File: config.mk
export PLATFORM = asap7
export DESIGN_NAME = snake_food_tracker_flat
export DESIGN_NICKNAME = d
export VERILOG_FILES = /design/src/rtl/snake_food_tracker_pkg.sv /design/src/rtl/snake_food_tracker_if.sv /design/src/rtl/snake_lfsr.sv /design/src/rtl/snake_food_tracker.sv /design/src/flat_wrapper.sv
export SDC_FILE = /design/constraint.sdc
export NUM_CORES = 1
export LEC_CHECK = 0
export BUFFER_PORTS_ARGS = -buffer_cell BUFx2_ASAP7_75t_R
export CORE_ASPECT_RATIO = 1.4
export CORE_MARGIN = 2
export CORE_UTILIZATION = 50
export CORNER = WC
export CTS_BUF_LIST = BUFx8_ASAP7_75t_R
export DETAILED_ROUTE_END_ITERATION = 6
export PLACE_DENSITY = 0.81
export SYNTH_ARGS = -nofsm -noshare
export SYNTH_HDL_FRONTEND = slang
export SYNTH_SLANG_ARGS = --single-unit
File: constraint.sdc
# times in ps, capacitances in fF
create_clock -name clk -period 638 [get_ports clk]
set_input_delay 95.7 -clock clk [delete_from_list [all_inputs] [get_ports clk]]
set_output_delay 95.7 -clock clk [all_outputs]
set_load 0.5 [all_outputs]
File: src/rtl/snake_food_tracker_pkg.sv
// snake_pkg: board geometry, FSM encodings and LFSR constants shared by
// the snake food tracker, its status interface and its LFSR.
package snake_pkg;

  localparam int MAX_LEN   = 16;
  localparam int NUM_LEN   = 10;
  localparam int LEN_W     = 4;
  localparam int SCORE_W   = 8;
  localparam int WIDTH     = 32;
  localparam int HEIGHT    = 24;
  localparam int NUM_CELLS = WIDTH * HEIGHT;

  localparam logic [NUM_LEN-1:0] CELL_LIMIT = NUM_LEN'(NUM_CELLS);
  localparam logic [LEN_W-1:0]   INIT_LEN   = LEN_W'(4);
  localparam logic [LEN_W-1:0]   WIN_LEN    = LEN_W'(MAX_LEN - 1);
  localparam logic [NUM_LEN-1:0] FOOD_INIT  = NUM_LEN'(400);

  localparam int               LFSR_W     = 10;
  localparam int               LFSR_TAP_A = 9;
  localparam int               LFSR_TAP_B = 6;
  localparam logic [LFSR_W-1:0] LFSR_SEED = 10'h2A5;

  localparam logic [2:0] ST_IDLE   = 3'd0;
  localparam logic [2:0] ST_SCAN   = 3'd1;
  localparam logic [2:0] ST_EVAL   = 3'd2;
  localparam logic [2:0] ST_PLACE  = 3'd3;
  localparam logic [2:0] ST_VERIFY = 3'd4;

  function automatic logic [NUM_LEN-1:0] seg_at(
    input logic [MAX_LEN*NUM_LEN-1:0] v,
    input logic [LEN_W-1:0]           i
  );
    return v[int'(i)*NUM_LEN +: NUM_LEN];
  endfunction

endpackage

File: src/rtl/snake_food_tracker_if.sv
// snake_food_tracker_if: step request from the movement block (master)
// and length/food/score status returned by the tracker (slave).
interface snake_food_tracker_if;
  import snake_pkg::*;

  logic                       step;
  logic [MAX_LEN*NUM_LEN-1:0] pos_num;
  logic [LEN_W-1:0]           len;
  logic [NUM_LEN-1:0]         food_pos;
  logic                       food_valid;
  logic [SCORE_W-1:0]         score;
  logic                       self_hit;
  logic                       win;
  logic                       busy;

  modport master (
    output step, pos_num,
    input  len, food_pos, food_valid, score, self_hit, win, busy
  );

  modport slave (
    input  step, pos_num,
    output len, food_pos, food_valid, score, self_hit, win, busy
  );

endinterface

File: src/rtl/snake_lfsr.sv
// snake_lfsr: free-running 10-bit Fibonacci LFSR, x^10 + x^7 + 1.
// Steps on every clock regardless of what the tracker is doing.
module snake_lfsr
  import snake_pkg::*;
#(
  parameter logic [LFSR_W-1:0] SEED = LFSR_SEED
) (
  input  logic              clk,
  input  logic              rst_n,
  output logic [LFSR_W-1:0] state
);

  logic [LFSR_W-1:0] lfsr_q;
  logic [LFSR_W-1:0] lfsr_d;

  always_comb begin
    lfsr_d = {lfsr_q[LFSR_W-2:0], lfsr_q[LFSR_TAP_A] ^ lfsr_q[LFSR_TAP_B]};
  end

  always_ff @(posedge clk or negedge rst_n) begin
    if (!rst_n) lfsr_q <= SEED;
    else        lfsr_q <= lfsr_d;
  end

  assign state = lfsr_q;

endmodule

File: src/rtl/snake_food_tracker.sv
// snake_food_tracker: checks each moved head against body and food,
// grows/scores on eating and relocates food to a free random cell.
module snake_food_tracker
  import snake_pkg::*;
(
  input  logic                clk,
  input  logic                rst_n,
  snake_food_tracker_if.slave bus
);

  logic [2:0]         state_q, state_d;
  logic [LEN_W-1:0]   idx_q, idx_d;
  logic [LEN_W-1:0]   len_q, len_d;
  logic [NUM_LEN-1:0] head_q, head_d;
  logic [NUM_LEN-1:0] cand_q, cand_d;
  logic [NUM_LEN-1:0] food_q, food_d;
  logic [SCORE_W-1:0] score_q, score_d;
  logic               fv_q, fv_d;
  logic               hit_q, hit_d;
  logic               win_q, win_d;

  logic [LFSR_W-1:0]  rnd;
  logic [NUM_LEN-1:0] seg;
  logic [LEN_W-1:0]   len_inc;
  logic               st_idle, st_scan, st_eval, st_place, st_verify;

  snake_lfsr #(.SEED(LFSR_SEED)) u_lfsr (
    .clk   (clk),
    .rst_n (rst_n),
    .state (rnd)
  );

  assign seg       = seg_at(bus.pos_num, idx_q);
  assign len_inc   = len_q + LEN_W'(1);
  assign st_idle   = (state_q == ST_IDLE);
  assign st_scan   = (state_q == ST_SCAN);
  assign st_eval   = (state_q == ST_EVAL);
  assign st_place  = (state_q == ST_PLACE);
  assign st_verify = (state_q == ST_VERIFY);

  always_comb begin
    state_d = state_q;
    idx_d   = idx_q;
    len_d   = len_q;
    head_d  = head_q;
    cand_d  = cand_q;
    food_d  = food_q;
    score_d = score_q;
    fv_d    = fv_q;
    hit_d   = hit_q;
    win_d   = win_q;
    unique case (1'b1)
      st_idle: begin
        if (bus.step && !hit_q && !win_q) begin
          head_d  = seg_at(bus.pos_num, LEN_W'(0));
          idx_d   = LEN_W'(1);
          state_d = ST_SCAN;
        end
      end
      st_scan: begin
        if (idx_q == len_q) begin
          state_d = ST_EVAL;
        end else begin
          if (seg == head_q) hit_d = 1'b1;
          idx_d = idx_q + LEN_W'(1);
        end
      end
      st_eval: begin
        state_d = ST_IDLE;
        if (!hit_q && head_q == food_q) begin
          len_d = len_inc;
          fv_d  = 1'b0;
          if (score_q != '1) score_d = score_q + SCORE_W'(1);
          // Reaching the last free slot ends the game with no food left.
          if (len_inc == WIN_LEN) win_d = 1'b1;
          else                    state_d = ST_PLACE;
        end
      end
      st_place: begin
        if (rnd < CELL_LIMIT) begin
          cand_d  = rnd;
          idx_d   = '0;
          state_d = ST_VERIFY;
        end
      end
      st_verify: begin
        if (seg == cand_q) begin
          state_d = ST_PLACE;
        end else if (idx_q == len_q - LEN_W'(1)) begin
          food_d  = cand_q;
          fv_d    = 1'b1;
          state_d = ST_IDLE;
        end else begin
          idx_d = idx_q + LEN_W'(1);
        end
      end
      default: state_d = ST_IDLE;
    endcase
  end

  always_ff @(posedge clk or negedge rst_n) begin
    if (!rst_n) begin
      state_q <= ST_IDLE;
      idx_q   <= '0;
      len_q   <= INIT_LEN;
      head_q  <= '0;
      cand_q  <= '0;
      food_q  <= FOOD_INIT;
      score_q <= '0;
      fv_q    <= 1'b1;
      hit_q   <= 1'b0;
      win_q   <= 1'b0;
    end else begin
      state_q <= state_d;
      idx_q   <= idx_d;
      len_q   <= len_d;
      head_q  <= head_d;
      cand_q  <= cand_d;
      food_q  <= food_d;
      score_q <= score_d;
      fv_q    <= fv_d;
      hit_q   <= hit_d;
      win_q   <= win_d;
    end
  end

  assign bus.len        = len_q;
  assign bus.food_pos   = food_q;
  assign bus.food_valid = fv_q;
  assign bus.score      = score_q;
  assign bus.self_hit   = hit_q;
  assign bus.win        = win_q;
  assign bus.busy       = !st_idle;

endmodule

File: src/flat_wrapper.sv
// flat-port wrapper written by rule: the top's interface ports become plain ports
module snake_food_tracker_flat import snake_pkg::*;
  (clk, rst_n, bus_step, bus_pos_num, bus_len, bus_food_pos, bus_food_valid, bus_score, bus_self_hit, bus_win, bus_busy);
  snake_food_tracker_if bus_i ();
  input  logic clk;
  input  logic rst_n;
  input wire logic [$bits(bus_i.step)-1:0] bus_step;
  input wire logic [$bits(bus_i.pos_num)-1:0] bus_pos_num;
  output wire logic [$bits(bus_i.len)-1:0] bus_len;
  output wire logic [$bits(bus_i.food_pos)-1:0] bus_food_pos;
  output wire logic [$bits(bus_i.food_valid)-1:0] bus_food_valid;
  output wire logic [$bits(bus_i.score)-1:0] bus_score;
  output wire logic [$bits(bus_i.self_hit)-1:0] bus_self_hit;
  output wire logic [$bits(bus_i.win)-1:0] bus_win;
  output wire logic [$bits(bus_i.busy)-1:0] bus_busy;
  assign bus_i.step = bus_step;
  assign bus_i.pos_num = bus_pos_num;
  assign bus_len = bus_i.len;
  assign bus_food_pos = bus_i.food_pos;
  assign bus_food_valid = bus_i.food_valid;
  assign bus_score = bus_i.score;
  assign bus_self_hit = bus_i.self_hit;
  assign bus_win = bus_i.win;
  assign bus_busy = bus_i.busy;
  snake_food_tracker u_core (.clk(clk), .rst_n(rst_n), .bus(bus_i));
endmodule
Yosys cells after proc, flatten, opt, wreduce, memory -nomap -nowiden
Cells that the tools add are included.
{ "totals": {"elab_cells": 78, "output_inout_bits": 26, "in_bits": 163, "register_bits": 62} }
{ "op_classes": {"addsub": 4, "n_eq_ne": 20, "n_bitwise": 3, "muxes": 18, "magnitude_cmp": 1, "mul": 1, "shifts": 1, "reduce_logical": 19} }
{ "ops": {"columns": ["op", "n"], "rows": [
  ["$shiftx A160 B32 Y10", 1],
  ["$eq A10 B10 Y1", 3],
  ["$mux W4", 5],
  ["$mux W3", 6],
  ["$ne A2 B2 Y1 const B", 8],
  ["$pmux W4 S4", 1],
  ["$pmux W3 S5", 1],
  ["$reduce_and A3 Y1", 4],
  ["$lt A10 B10 Y1 const B", 1],
  ["$add A4 B1 Y4 const B", 2],
  ["$add A8 B1 Y8 const B", 1],
  ["$eq A4 B4 Y1", 2],
  ["$ne A8 B8 Y1 const B", 1],
  ["$reduce_and A4 Y1", 2],
  ["$mul A4 B3 Y7 const B", 1],
  ["$eq A3 B2 Y1 const B", 2],
  ["$reduce_and A2 Y1", 3],
  ["$reduce_and A6 Y1", 1],
  ["$eq A4 B4 Y1 const B", 1],
  ["$reduce_bool A4 Y1", 1],
  ["$sub A4 B1 Y4 const B", 1],
  ["$eq A3 B1 Y1 const B", 1],
  ["$eq A3 B3 Y1 const B", 1],
  ["$logic_and A1 B1 Y1", 3],
  ["other kinds (9)", 14]
]} }

Longest topological paths before layout
Gate-level depths: netlist of run 1.
{ "logic_depth": {"ltp_word": 5, "ltp_mapped": 13, "mapped_depth_nobuf": 9} }

Modules after synthesis
From an unflattened synthesis of run 1, not the netlist that was laid out.
{ "hier_totals": {"hier_cells": 710, "hier_area_um2": 87.086} }
{ "by_module_without_submodules": {"columns": ["mod", "seq_area_each_um2", "instances", "cells_per_inst", "area_per_inst_um2"], "rows": [
  ["snake_food_tracker", 19.712, 1, 679, 81.983],
  ["snake_lfsr", 3.791, 1, 31, 5.103]
]} }

Worst setup path before layout of run 1
No wires, ideal clock.
{ "synth_timing": {"kind": "flip-flop to flip-flop", "startpoint": "reg u_core.idx_q[0]", "endpoint": "reg u_core.idx_q[3]", "required_ps": 605.0, "arrival_time_ps": 649.9, "path_stages_with_launch": 14, "slack_ps": -44.9, "cell_sequence": "DFFASRHQNx1 > INVx3 > BUFx12f > BUFx3 > NAND2x1 > AO33x2 > OAI22x1 > XNOR2x2 > OR4x1 > OR4x1 > BUFx6f > NAND3x1 > AO32x1 > BUFx3"} }
{ "synth_via": {"elab_chain_cells": 5, "elab_cells_between_ends": 14, "cone_classes": "add/sub (1); mul (1); eq/ne (6); shift (1); mux (4); reduce/logical (1)"} }
{ "synth_lines": {"columns": ["element", "line", "text"], "rows": [
  ["start: declaration", "snake_food_tracker.sv:12", "logic [LEN_W-1:0] idx_q, idx_d;"],
  ["start signal: assignment", "snake_food_tracker.sv:115", "idx_q <= idx_d;"],
  ["$mul A4 B3 Y7", "snake_food_tracker_pkg.sv:33", "return v[int'(i)*NUM_LEN +: NUM_LEN];"],
  ["$shiftx A160 B32 Y10", "snake_food_tracker_pkg.sv:33", null],
  ["$eq A10 B10 Y1", "snake_food_tracker.sv:87", "if (seg == cand_q) begin"],
  ["$ne A2 B2 Y1 (no source line)", null, null],
  ["$reduce_and A6 Y1 (no source line)", null, null]
]} }
Several ways; a longest one is shown, not always the timed one. The select of a mux whose other input is x is not followed.
A chain may end at the register's enable or synchronous reset.

Worst setup path after layout of run 1
{ "layout_timing": {"startpoint": "reg u_core.idx_q[0]", "endpoint": "reg u_core.idx_q[2]"} }
The elaborated chain is that of the path after synthesis.

==> impl_metrics.yaml, run 1 <==
outcome:
  outcome: "finished, violations left"
  violations: "setup timing"
place:
  port_buffers: 188
  hpwl_um: 1950
  gp_congestion: 0.613
worst_setup_path:
  path_class: "flop to flop"
  crit_slowest_cell: "DFFASRHQNx1"
  required_ps: 682
  worstSetupEndpointType: "flop"
  cp-start-kind: "flop"
  cp_max_fo: 8
  cp_cell_sequence: "BUFx3, BUFx12f, BUFx12f, NAND2x1, AO33x2, BUFx3, NOR3x1, OR4x1, OR5x1, OR4x1, BUFx6f, NAND2x1, AO32x1"
  arrival_ps: 707
  cpPeakStageDelay_ps: 100
timing:
  final.period_utilization: 1.04
  post-route-worst-setup-slack_ps: -24.4
  fin_skew_ps: 4.75
  timing.fmax_mhz: 1510
  finalHoldViolCount: 0
  tns_ps: -244
  rsz0062_at_grt: "yes"
  setup_viol: 16
  drv_slew: 0
  tightest_slew_ps: 239
  max_slew_margin: 0.254
  min_period_ps: 662
synthesis:
  synthAdderAreaFrac: 0
  synth_area_um2: 84.6
  ys_warn_count: 1
  ys_top_cells_by_area: "DFFASRHQNx1 28%, NAND2x1 16%, AO33x2 4.5%"
  synth_compound_area_frac: 0.230
  synth-xor-area-share: 0.0550
  yosysUniqueCellTypes: 46
  synth.largest_area_cell: "DFFASRHQNx1"
  synth-simple-area-share: 0.337
  synth_top_area_frac: 0.278
  ys_seq_elements: 62
  syn_inst: 686
  yosysSeqAreaShare: 0.278
  synth_comb_area_leader: "simple AND/OR/NAND/NOR gates"
  syn_avg_cell_area_um2: 0.123
grt:
  grt_overflow: 0
  grt_pass1_wl_um: 3710
  grt_max_degree: 45
  first_global_vias: 7401
  grt_use_total: 0.0975
floorplanning:
  start_util: 0.513
  core_um2: 165
  die_h_um: 19.4
  dieWidth_um: 15.0
  num_rows: 56
  ioPinCount: 189
  die_area_um2: 291
drt:
  drtAntennaViolNets: 0
  drtIter0Drc: 160
  viasPerCell: 6.92
  dr_wl_m3_um: 1200
  m2_length_um: 752
  drc: 0
  drt_pass1_iterations: 4
  num_vias: 7789
  routed_wl_um: 2440
  m4WireLength_um: 274
  post_drt_wl_per_cell_um: 2.16
flow_run:
  max_cap_violations: 0
finish:
  final_common_cell: "BUFx2"
  syn2layout_area_growth_pct: 33.5
  mostFrequentLayoutCells: "233 x BUFx2, 152 x NAND2x1, 75 x INVx1"
  final_nets: 1173
  drive_gt1_frac: 0.464
  fin_util: 0.685
  diodes: 0
pwr:
  p_per_area_nw_per_um2: 6860
  power.leakage_nw: 1290
  ir_drop_mv: 3.81
clock_network:
  clock_latency_ps: 75
  root_buffer: "BUFx8"
  numCtsBuffers: 9
  cts_tree: "built"
  h-tree-depth: 3
  clk_pin_slew_ps: 21
  clock_path_buffers: 2
  clock_sinks: 62
min_path:
  hold_class: "primary input to asynchronous set/reset pin"
timing repair:
action                                  CTS  global route
gates resized for setup                  42             6
endpoints found under the setup margin   19            17
cloned                                    6             1
setup buffers                            16             0
pin swaps                                 8             2
hold buffers                              0             0
layer usage:
| layer | vias to the layer above | global-route usage |
|---|---|---|
| M3 | 595 | 0.203 |
| M1 | 2960 | - |
| M4 | 135 | 0.0323 |
| M6 | 0 | 0 |
| M2 | 4097 | 0.186 |
| M7 | - | 0 |
| M5 | 2 | 0.0540 |
report_power, final:
| part | leakage (nW) | total, mW | internal [mW] | switching [mW] |
|---|---|---|---|---|
| registers | 134 | 0.146 | 0.113 | 0.0332 |
| clock network | 40.2 | 0.0806 | 0.0473 | 0.0332 |
| logic | 1110 | 0.548 | 0.303 | 0.244 |
registers in the layout, indices dropped and copies added (netlist names):
register / flops
u_core.u_lfsr.state: 10
u_core.bus.len: 4
u_core.bus.food_valid: 1
u_core.bus.self_hit: 1
u_core.bus.win: 1
u_core.cand_q: 10
u_core.bus.food_pos: 10
u_core.state_q: 3
u_core.bus.score: 8
u_core.idx_q: 4
u_core.head_q: 10
path summary, 6_finish.rpt:
kind,startpoint,to,slack (ps),cells past startpoint
max in group asynchronous,rst_n,u_core.head_q[2]$_DFFE_PN0P_,408,2
worst min register to register,u_core.u_lfsr.state[7]$_DFF_PN1_,u_core.u_lfsr.state[8]$_DFF_PN0_,71,1
worst min-delay path,rst_n,u_core.bus.len[3]$_DFFE_PN0P_,51,1
worst max-delay path,u_core.idx_q[0]$_DFFE_PN0P_,u_core.idx_q[2]$_DFFE_PN0P_,-24,13
worst max register to register,u_core.idx_q[0]$_DFFE_PN0P_,u_core.idx_q[2]$_DFFE_PN0P_,-24,13
min in group clk,bus_pos_num[6],u_core.head_q[6]$_DFFE_PN0P_,57,2
layout make-up:
class / instances / area [um^2]
timing repair inverter: 1 / 0.102
clock buffer: 11 / 1.92
tie: 62 / 2.71
multi-input combinational: 505 / 53.1
sequential: 62 / 23.5
inverter: 77 / 3.53
timing repair buffer: 292 / 24.5
fill: 883 / 52.0
tap: 112 / 3.27
clock inverter: 4 / 0.277
stage by stage:
stage / cell area, um^2 / hold WS (ps) / setup slack (ps) / std cells / power, mW
detailed placement: 107 / 72.9 / -46.5 / 1088 / 0.649
floorplan: 87.6 / 52.9 / -36.5 / 747 / 0.563
finish: 113 / 51.3 / -24.4 / 1126 / 0.775
CTS: 113 / 56.1 / -15.7 / 1125 / 0.769
global route: 113 / 54.3 / -32.4 / 1126 / 0.802
global placement: 107 / 71.2 / -42.1 / 1088 / 0.645
cell usage after synthesis, drive strengths merged:
master,number
OR3,39
AOI21,10
AOI211,1
INV,77
OA21,32
AO21,24
NAND3,1
DFFASRHQN,62
OA33,4
AO33,26
AOI221,1
TIEHI,1
OAI21,24
OR4,13
NOR2,27
OR2,8
OR5,1
AO221,3
AO22,1
OA22,1
AND4,12
XNOR2,23
AO32,5
NOR3,10
AND2,25
XOR2,6
NAND2,157
OA211,26
AND3,16
OAI22,1
AND5,1
AOI22,5
BUF,42
OA222,1
critical path, delay by kind of cell, from the launching register on:
family	cells	cell delay [ps]
compound gates	2	83
flops	1	100
simple gates	6	266
buf+inv	5	177
kinds of logic after synthesis:
logic type | after synthesis
compound gates | 165
xor+xnor | 29
buf+inv | 119
flops | 62
other cells | 1
simple gates | 310
Note: power is estimated with default switching activity, not from simulation.
==> run 2, diff against run 1 <==
--- a/config.mk
+++ b/config.mk
@@ -8,11 +8,11 @@
 export BUFFER_PORTS_ARGS = -buffer_cell BUFx2_ASAP7_75t_R
 export CORE_ASPECT_RATIO = 1.4
 export CORE_MARGIN = 2
-export CORE_UTILIZATION = 50
+export CORE_UTILIZATION = 45
 export CORNER = WC
 export CTS_BUF_LIST = BUFx8_ASAP7_75t_R
 export DETAILED_ROUTE_END_ITERATION = 6
-export PLACE_DENSITY = 0.81
+export PLACE_DENSITY = 0.74
 export SYNTH_ARGS = -nofsm -noshare
 export SYNTH_HDL_FRONTEND = slang
 export SYNTH_SLANG_ARGS = --single-unit
==> run 2 against run 1 <==
Net effect: the flow still finishes with violations (setup timing); sequential cell count is the same; critical path depth shrank 3; global-route usage shrank 0.79 points; maximum frequency grew 0.71%; core utilization shrank 7.3 points; clock power grew 4.5%; count of clock-buffer cells in the layout grew 1; combinational power shrank 2%; cell area shrank 0.79%; register-to-register slack gained 5 ps; non-clock buffer count shrank 11; largest power group unchanged.
==> impl_metrics.yaml, run 2 (same netlist as run 1, synthesis figures left out) <==
outcome:
  outcome: "finished, violations left"
  violations: "setup timing"
timing:
  whs_ps: 54.7
  fin_skew_ps: 4.31
  final.period_utilization: 1.03
  min_period_ps: 658
  drv_slew: 0
  rsz0062_at_grt: "yes"
  post-route-worst-setup-slack_ps: -19.8
  timing.fmax_mhz: 1520
  setup_viol: 17
  tightest_slew_ps: 227
  max_slew_margin: 0.290
  finalHoldViolCount: 0
floorplanning:
  num_rows: 59
  start_util: 0.462
  core_um2: 183
  ioPinCount: 189
  die_area_um2: 315
  die_h_um: 20.2
  dieWidth_um: 15.6
pwr:
  p_seq_frac: 0.193
  ir_drop_mv: 2.13
  p_per_area_nw_per_um2: 6850
  intPower_mw: 0.460
  p_comb_frac: 0.698
  p_clk_frac: 0.110
  p_sw_mw: 0.306
  power.leakage_nw: 1260
  switching_share: 0.399
worst_setup_path:
  r2r_slack_ps: -20
  r2r_end: "u_core.idx_q[3]$_DFFE_PN0P_"
  cp-start-kind: "flop"
  crit_slowest_cell: "DFFASRHQNx1"
  cp_max_fo: 15
  cp_cell_sequence: "BUFx4f, OA211x2, OA33x2, AND2x4, XOR2x2, OR5x1, OR4x1, BUFx6f, NAND3x1, AO32x1"
  worstSetupEndpointType: "flop"
  r2r.worst_path.cells: 10
  arrival_ps: 702
  path_class: "flop to flop"
  required_ps: 682
  cpPeakStageDelay_ps: 124
  r2r-start: "u_core.idx_q[1]$_DFFE_PN0P_"
min_path:
  hold_class: "primary input to flop"
  hold_path_end: "u_core.head_q[1]$_DFFE_PN0P_"
  min_path_cells: 2
  worstHoldStart: "bus_pos_num[1]"
place:
  gp_congestion: 0.588
  placed_cell_area_um2: 107
  placed_cells: 1091
  hpwl_um: 1990
  port_buffers: 188
grt:
  first_global_vias: 7143
  grt_max_degree: 46
  grt_pass1_wl_um: 3640
  grt_overflow: 0
  grt_use_total: 0.0896
finish:
  drive_gt1_frac: 0.458
  final_nets: 1162
  final_common_cell: "BUFx2"
  diodes: 0
  syn2layout_area_growth_pct: 32.5
  instances_no_fill: 1121
  mostFrequentLayoutCells: "228 x BUFx2, 154 x NAND2x1, 74 x INVx1"
  fin_area_um2: 112
  fill_cells: 1100
drt:
  m2_length_um: 814
  drtIter0Drc: 177
  m4WireLength_um: 227
  num_vias: 7651
  drt_pass1_iterations: 4
  routed_wl_um: 2410
  drtAntennaViolNets: 0
  dr_wl_m3_um: 1170
  drc: 0
  post_drt_wl_per_cell_um: 2.15
  viasPerCell: 6.83
clock_network:
  clock_path_buffers: 2
  cts_tree: "built"
  clock_sinks: 62
  numCtsBuffers: 9
  root_buffer: "BUFx8"
  clk_pin_slew_ps: 21
  clock_latency_ps: 75
  h-tree-depth: 3
flow_run:
  max_cap_violations: 0
## run 2: cell count changes in the layout (fill, tap and decap cells not counted), sizes merged
cell and change:
BUF -10, INV -2, AND2 +1
## run 2: stage by stage
step	power [mW]	setup TNS, ps	util	setup slack, ps
after global placement	0.650	-509	0.583	-34.5
after detailed placement	0.654	-551	0.583	-37.4
after floorplan	0.563	-194	-	-36.5
after CTS	0.766	-157	0.611	-17.1
final	0.767	-224	0.611	-19.8
after global routing	0.796	-482	0.611	-32.4
## run 2: cell type report
class	count	area (um^2)	share of cell area
clock buffer	12	2.10	0.0187
tap	118	3.44	0.0307
tie	62	2.71	0.0242
sequential	62	23.5	0.210
inverter	77	3.50	0.0312
clock inverter	3	0.219	0.00195
timing repair buffer	281	23.3	0.208
multi-input combinational	506	53.2	0.475
## run 2: critical path: cells and delay by family (launching register included)
kind | cells | cell delay [ps]
flops | 1 | 124
simple gates | 4 | 200
xor+xnor | 1 | 39
compound gates | 3 | 165
buf+inv | 2 | 98
## run 2: repair_timing
action	in CTS	in global routing
cloned	6	0
pin swaps	15	2
hold buffers	0	0
gates resized for setup	36	1
setup endpoints to repair	17	17
setup buffers	9	0
## run 2: worst max path at each step
| stage | from | end | slack (ps) | cells past startpoint |
|---|---|---|---|---|
| after floorplan | u_core.idx_q[0]$_DFFE_PN0P_ | u_core.idx_q[3]$_DFFE_PN0P_ | -36 | 13 |
| after global placement | u_core.idx_q[0]$_DFFE_PN0P_ | u_core.bus.food_pos[2]$_DFFE_PN0P_ | -34 | 12 |
| after detailed placement | u_core.idx_q[0]$_DFFE_PN0P_ | u_core.bus.food_pos[8]$_DFFE_PN1P_ | -37 | 12 |
| after CTS | u_core.idx_q[1]$_DFFE_PN0P_ | u_core.idx_q[3]$_DFFE_PN0P_ | -17 | 11 |
| after global routing | u_core.idx_q[2]$_DFFE_PN0P_ | u_core.bus.food_pos[8]$_DFFE_PN1P_ | -32 | 11 |
| final | u_core.idx_q[1]$_DFFE_PN0P_ | u_core.idx_q[3]$_DFFE_PN0P_ | -20 | 10 |
## run 2: power by group through the flow
stage                     logic [mW]  registers (mW)  clock network, mW
after floorplan                0.419           0.143                  0
after global placement         0.501           0.149                  0
after detailed placement       0.504           0.149                  0
after CTS                      0.534           0.147             0.0851
after global routing           0.558           0.150             0.0876
final                          0.535           0.148             0.0842
## run 2: metal layers
| metal | GRT usage | part of all wire |
|---|---|---|
| M6 | 0 | 0 |
| M7 | 0 | 0 |
| M5 | 0.0468 | 0.083 |
| M4 | 0.0241 | 0.094 |
| M2 | 0.181 | 0.34 |
| M3 | 0.186 | 0.49 |
==> run 3, diff against run 2 <==
--- a/config.mk
+++ b/config.mk
@@ -12,7 +12,7 @@
 export CORNER = WC
 export CTS_BUF_LIST = BUFx8_ASAP7_75t_R
 export DETAILED_ROUTE_END_ITERATION = 6
-export PLACE_DENSITY = 0.74
+export PLACE_DENSITY = 0.71
 export SYNTH_ARGS = -nofsm -noshare
 export SYNTH_HDL_FRONTEND = slang
 export SYNTH_SLANG_ARGS = --single-unit
==> constraint.sdc (replaced) <==
# times in ps, capacitances in fF
create_clock -name clk -period 770 [get_ports clk]
set_input_delay 115.5 -clock clk [delete_from_list [all_inputs] [get_ports clk]]
set_output_delay 115.5 -clock clk [all_outputs]
set_load 0.5 [all_outputs]
==> run 3 against run 2 <==
Net effect: highest routed layer unchanged; register-to-register slack improved by 50 ps; first-iteration DRC count grew 32%; clock power fell by 24%; sequential power is 16% lower; cell count fell by 7.1%; the flow now finishes without violations; clock skew shrank 0.71 ps; critical endpoint unchanged; via count down 6.3%; sequential cell count unchanged; critical path type unchanged.
==> impl_metrics.yaml, run 3 (same netlist as run 1, synthesis figures left out) <==
pwr:
  p_comb_frac: 0.667
  p_per_area_nw_per_um2: 5480
  p_seq_frac: 0.221
  ir_drop_mv: 1.68
  power.leakage_nw: 1040
  switching_share: 0.417
  p_sw_mw: 0.236
  intPower_mw: 0.329
  p_clk_frac: 0.113
floorplanning:
  core_um2: 183
  num_rows: 59
  start_util: 0.462
  die_area_um2: 315
  dieWidth_um: 15.6
  ioPinCount: 189
  die_h_um: 20.2
worst_setup_path:
  cp_cell_sequence: "BUFx6f, BUFx6f, NAND2x1, AO33x2, OA21x2, OR4x2, OR5x1, OR4x2, NAND3x1, AO32x1"
  cpPeakStageDelay_ps: 106
  crit_slowest_cell: "DFFASRHQNx1"
  worstSetupEndpointType: "flop"
  path_class: "flop to flop"
  required_ps: 816
  r2r.worst_path.cells: 10
  arrival_ps: 785
  cp-start-kind: "flop"
  cp_max_fo: 40
grt:
  first_global_vias: 6834
  grt_pass1_wl_um: 3480
  grt_overflow: 0
  grt_use_total: 0.0853
  grt_max_degree: 50
drt:
  drtAntennaViolNets: 0
  routed_wl_um: 2290
  drt_pass1_iterations: 4
  dr_wl_m3_um: 1060
  top_layer: "M5"
  m2_length_um: 761
  num_vias: 7168
  drtIter0Drc: 234
  viasPerCell: 6.89
  m4WireLength_um: 264
  post_drt_wl_per_cell_um: 2.20
  drc: 0
finish:
  syn2layout_area_growth_pct: 22.1
  drive_gt1_frac: 0.405
  final_common_cell: "BUFx2"
  diodes: 0
  final_nets: 1083
  instances_no_fill: 1041
  fin_util: 0.563
  fin_area_um2: 103
  mostFrequentLayoutCells: "195 x BUFx2, 157 x NAND2x1, 76 x INVx1"
place:
  place_ws_ps: 10.4
  placed_cells: 1027
  port_buffers: 188
  hpwl_um: 1930
  placed_cell_area_um2: 101
  gp_congestion: 0.569
min_path:
  hold_class: "flop to flop"
  min_path_cells: 1
clock_network:
  hold_buffers: 0
  clock_latency_ps: 74
  h-tree-depth: 3
  numCtsBuffers: 9
  root_buffer: "BUFx8"
  clock_path_buffers: 2
  clk_pin_slew_ps: 20
  clock_sinks: 62
  cts_tree: "built"
timing:
  final.period_utilization: 0.961
  min_period_ps: 740
  setup_viol: 0
  timing.fmax_mhz: 1350
  tightest_slew_ps: 223
  fin_skew_ps: 3.60
  post-route-worst-setup-slack_ps: 30.4
  drv_slew: 0
  finalHoldViolCount: 0
  rsz0062_at_grt: "no"
  max_slew_margin: 0.302
  tns_ps: 0
outcome:
  outcome: "complete, no violations"
flow_run:
  max_cap_violations: 0
[run 3: changes by cell type in the layout (fill, tap and decap cells not counted), moves of 4 or more]
cell,previous run,this run
BUFx3,26,1
BUFx12f,5,0
BUFx4f,4,0
BUFx6f,16,5
BUFx2,228,195
[run 3: routing by layer]
layer  GRT usage  up-vias
M2         0.174     3802
M4        0.0319      119
M7             0        -
M6             0        0
M1             -     2778
M3         0.165      469
M5        0.0494        0
[run 3: layout make-up]
type,instances,area [um^2]
clock buffer,11,1.92
clock inverter,3,0.160
fill,1073,80.0
inverter,77,3.47
multi-input combinational,504,52.6
sequential,62,23.5
tap,118,3.44
tie,62,2.71
timing repair buffer,204,15.4
[run 3: path summary, 6_finish.rpt]
kind	start	end	slack [ps]
max	u_core.idx_q[0]$_DFFE_PN0P_	u_core.idx_q[3]$_DFFE_PN0P_	30
min	u_core.u_lfsr.state[4]$_DFF_PN0_	u_core.u_lfsr.state[5]$_DFF_PN1_	70
max reg2reg	u_core.idx_q[0]$_DFFE_PN0P_	u_core.idx_q[3]$_DFFE_PN0P_	30
min reg2reg	u_core.u_lfsr.state[4]$_DFF_PN0_	u_core.u_lfsr.state[5]$_DFF_PN1_	70
max in group asynchronous	rst_n	u_core.bus.self_hit$_DFFE_PN0P_	529
min in group asynchronous	rst_n	u_core.u_lfsr.state[6]$_DFF_PN0_	81
[run 3: critical path, delay by kind of cell (launching register included)]
| family | cells | cell delay [ps] |
|---|---|---|
| AOI/OAI and AO/OA | 3 | 164 |
| buffers and inverters | 2 | 123 |
| DFF | 1 | 106 |
| and+or+nand+nor | 5 | 310 |
[run 3: power groups by stage]
| stage | Clock, mW | Combinational, mW | Sequential (mW) |
|---|---|---|---|
| final | 0.0638 | 0.377 | 0.125 |
| after global routing | 0.0672 | 0.395 | 0.127 |
| after CTS | 0.0647 | 0.378 | 0.125 |
| after detailed placement | 0 | 0.377 | 0.126 |
| after global placement | 0 | 0.375 | 0.126 |
| after floorplan | 0 | 0.345 | 0.119 |
[run 3: what timing repair did]
item | 4_1_cts | 5_1_grt
endpoints found under the hold margin | 0 | 0
setup buffers | 0 | 0
resized for setup | 0 | 1
setup endpoints to repair | 0 | 3
[run 3: metrics by stage]
| step | power [mW] | hold slack, ps |
|---|---|---|
| 3_3_place_gp | 0.501 | 72.0 |
| 5_1_grt | 0.589 | 71.8 |
| 2_1_floorplan | 0.463 | 69.9 |
| 3_5_place_dp | 0.503 | 72.8 |
| 4_1_cts | 0.567 | 71.8 |
| 6_report | 0.566 | 70.4 |
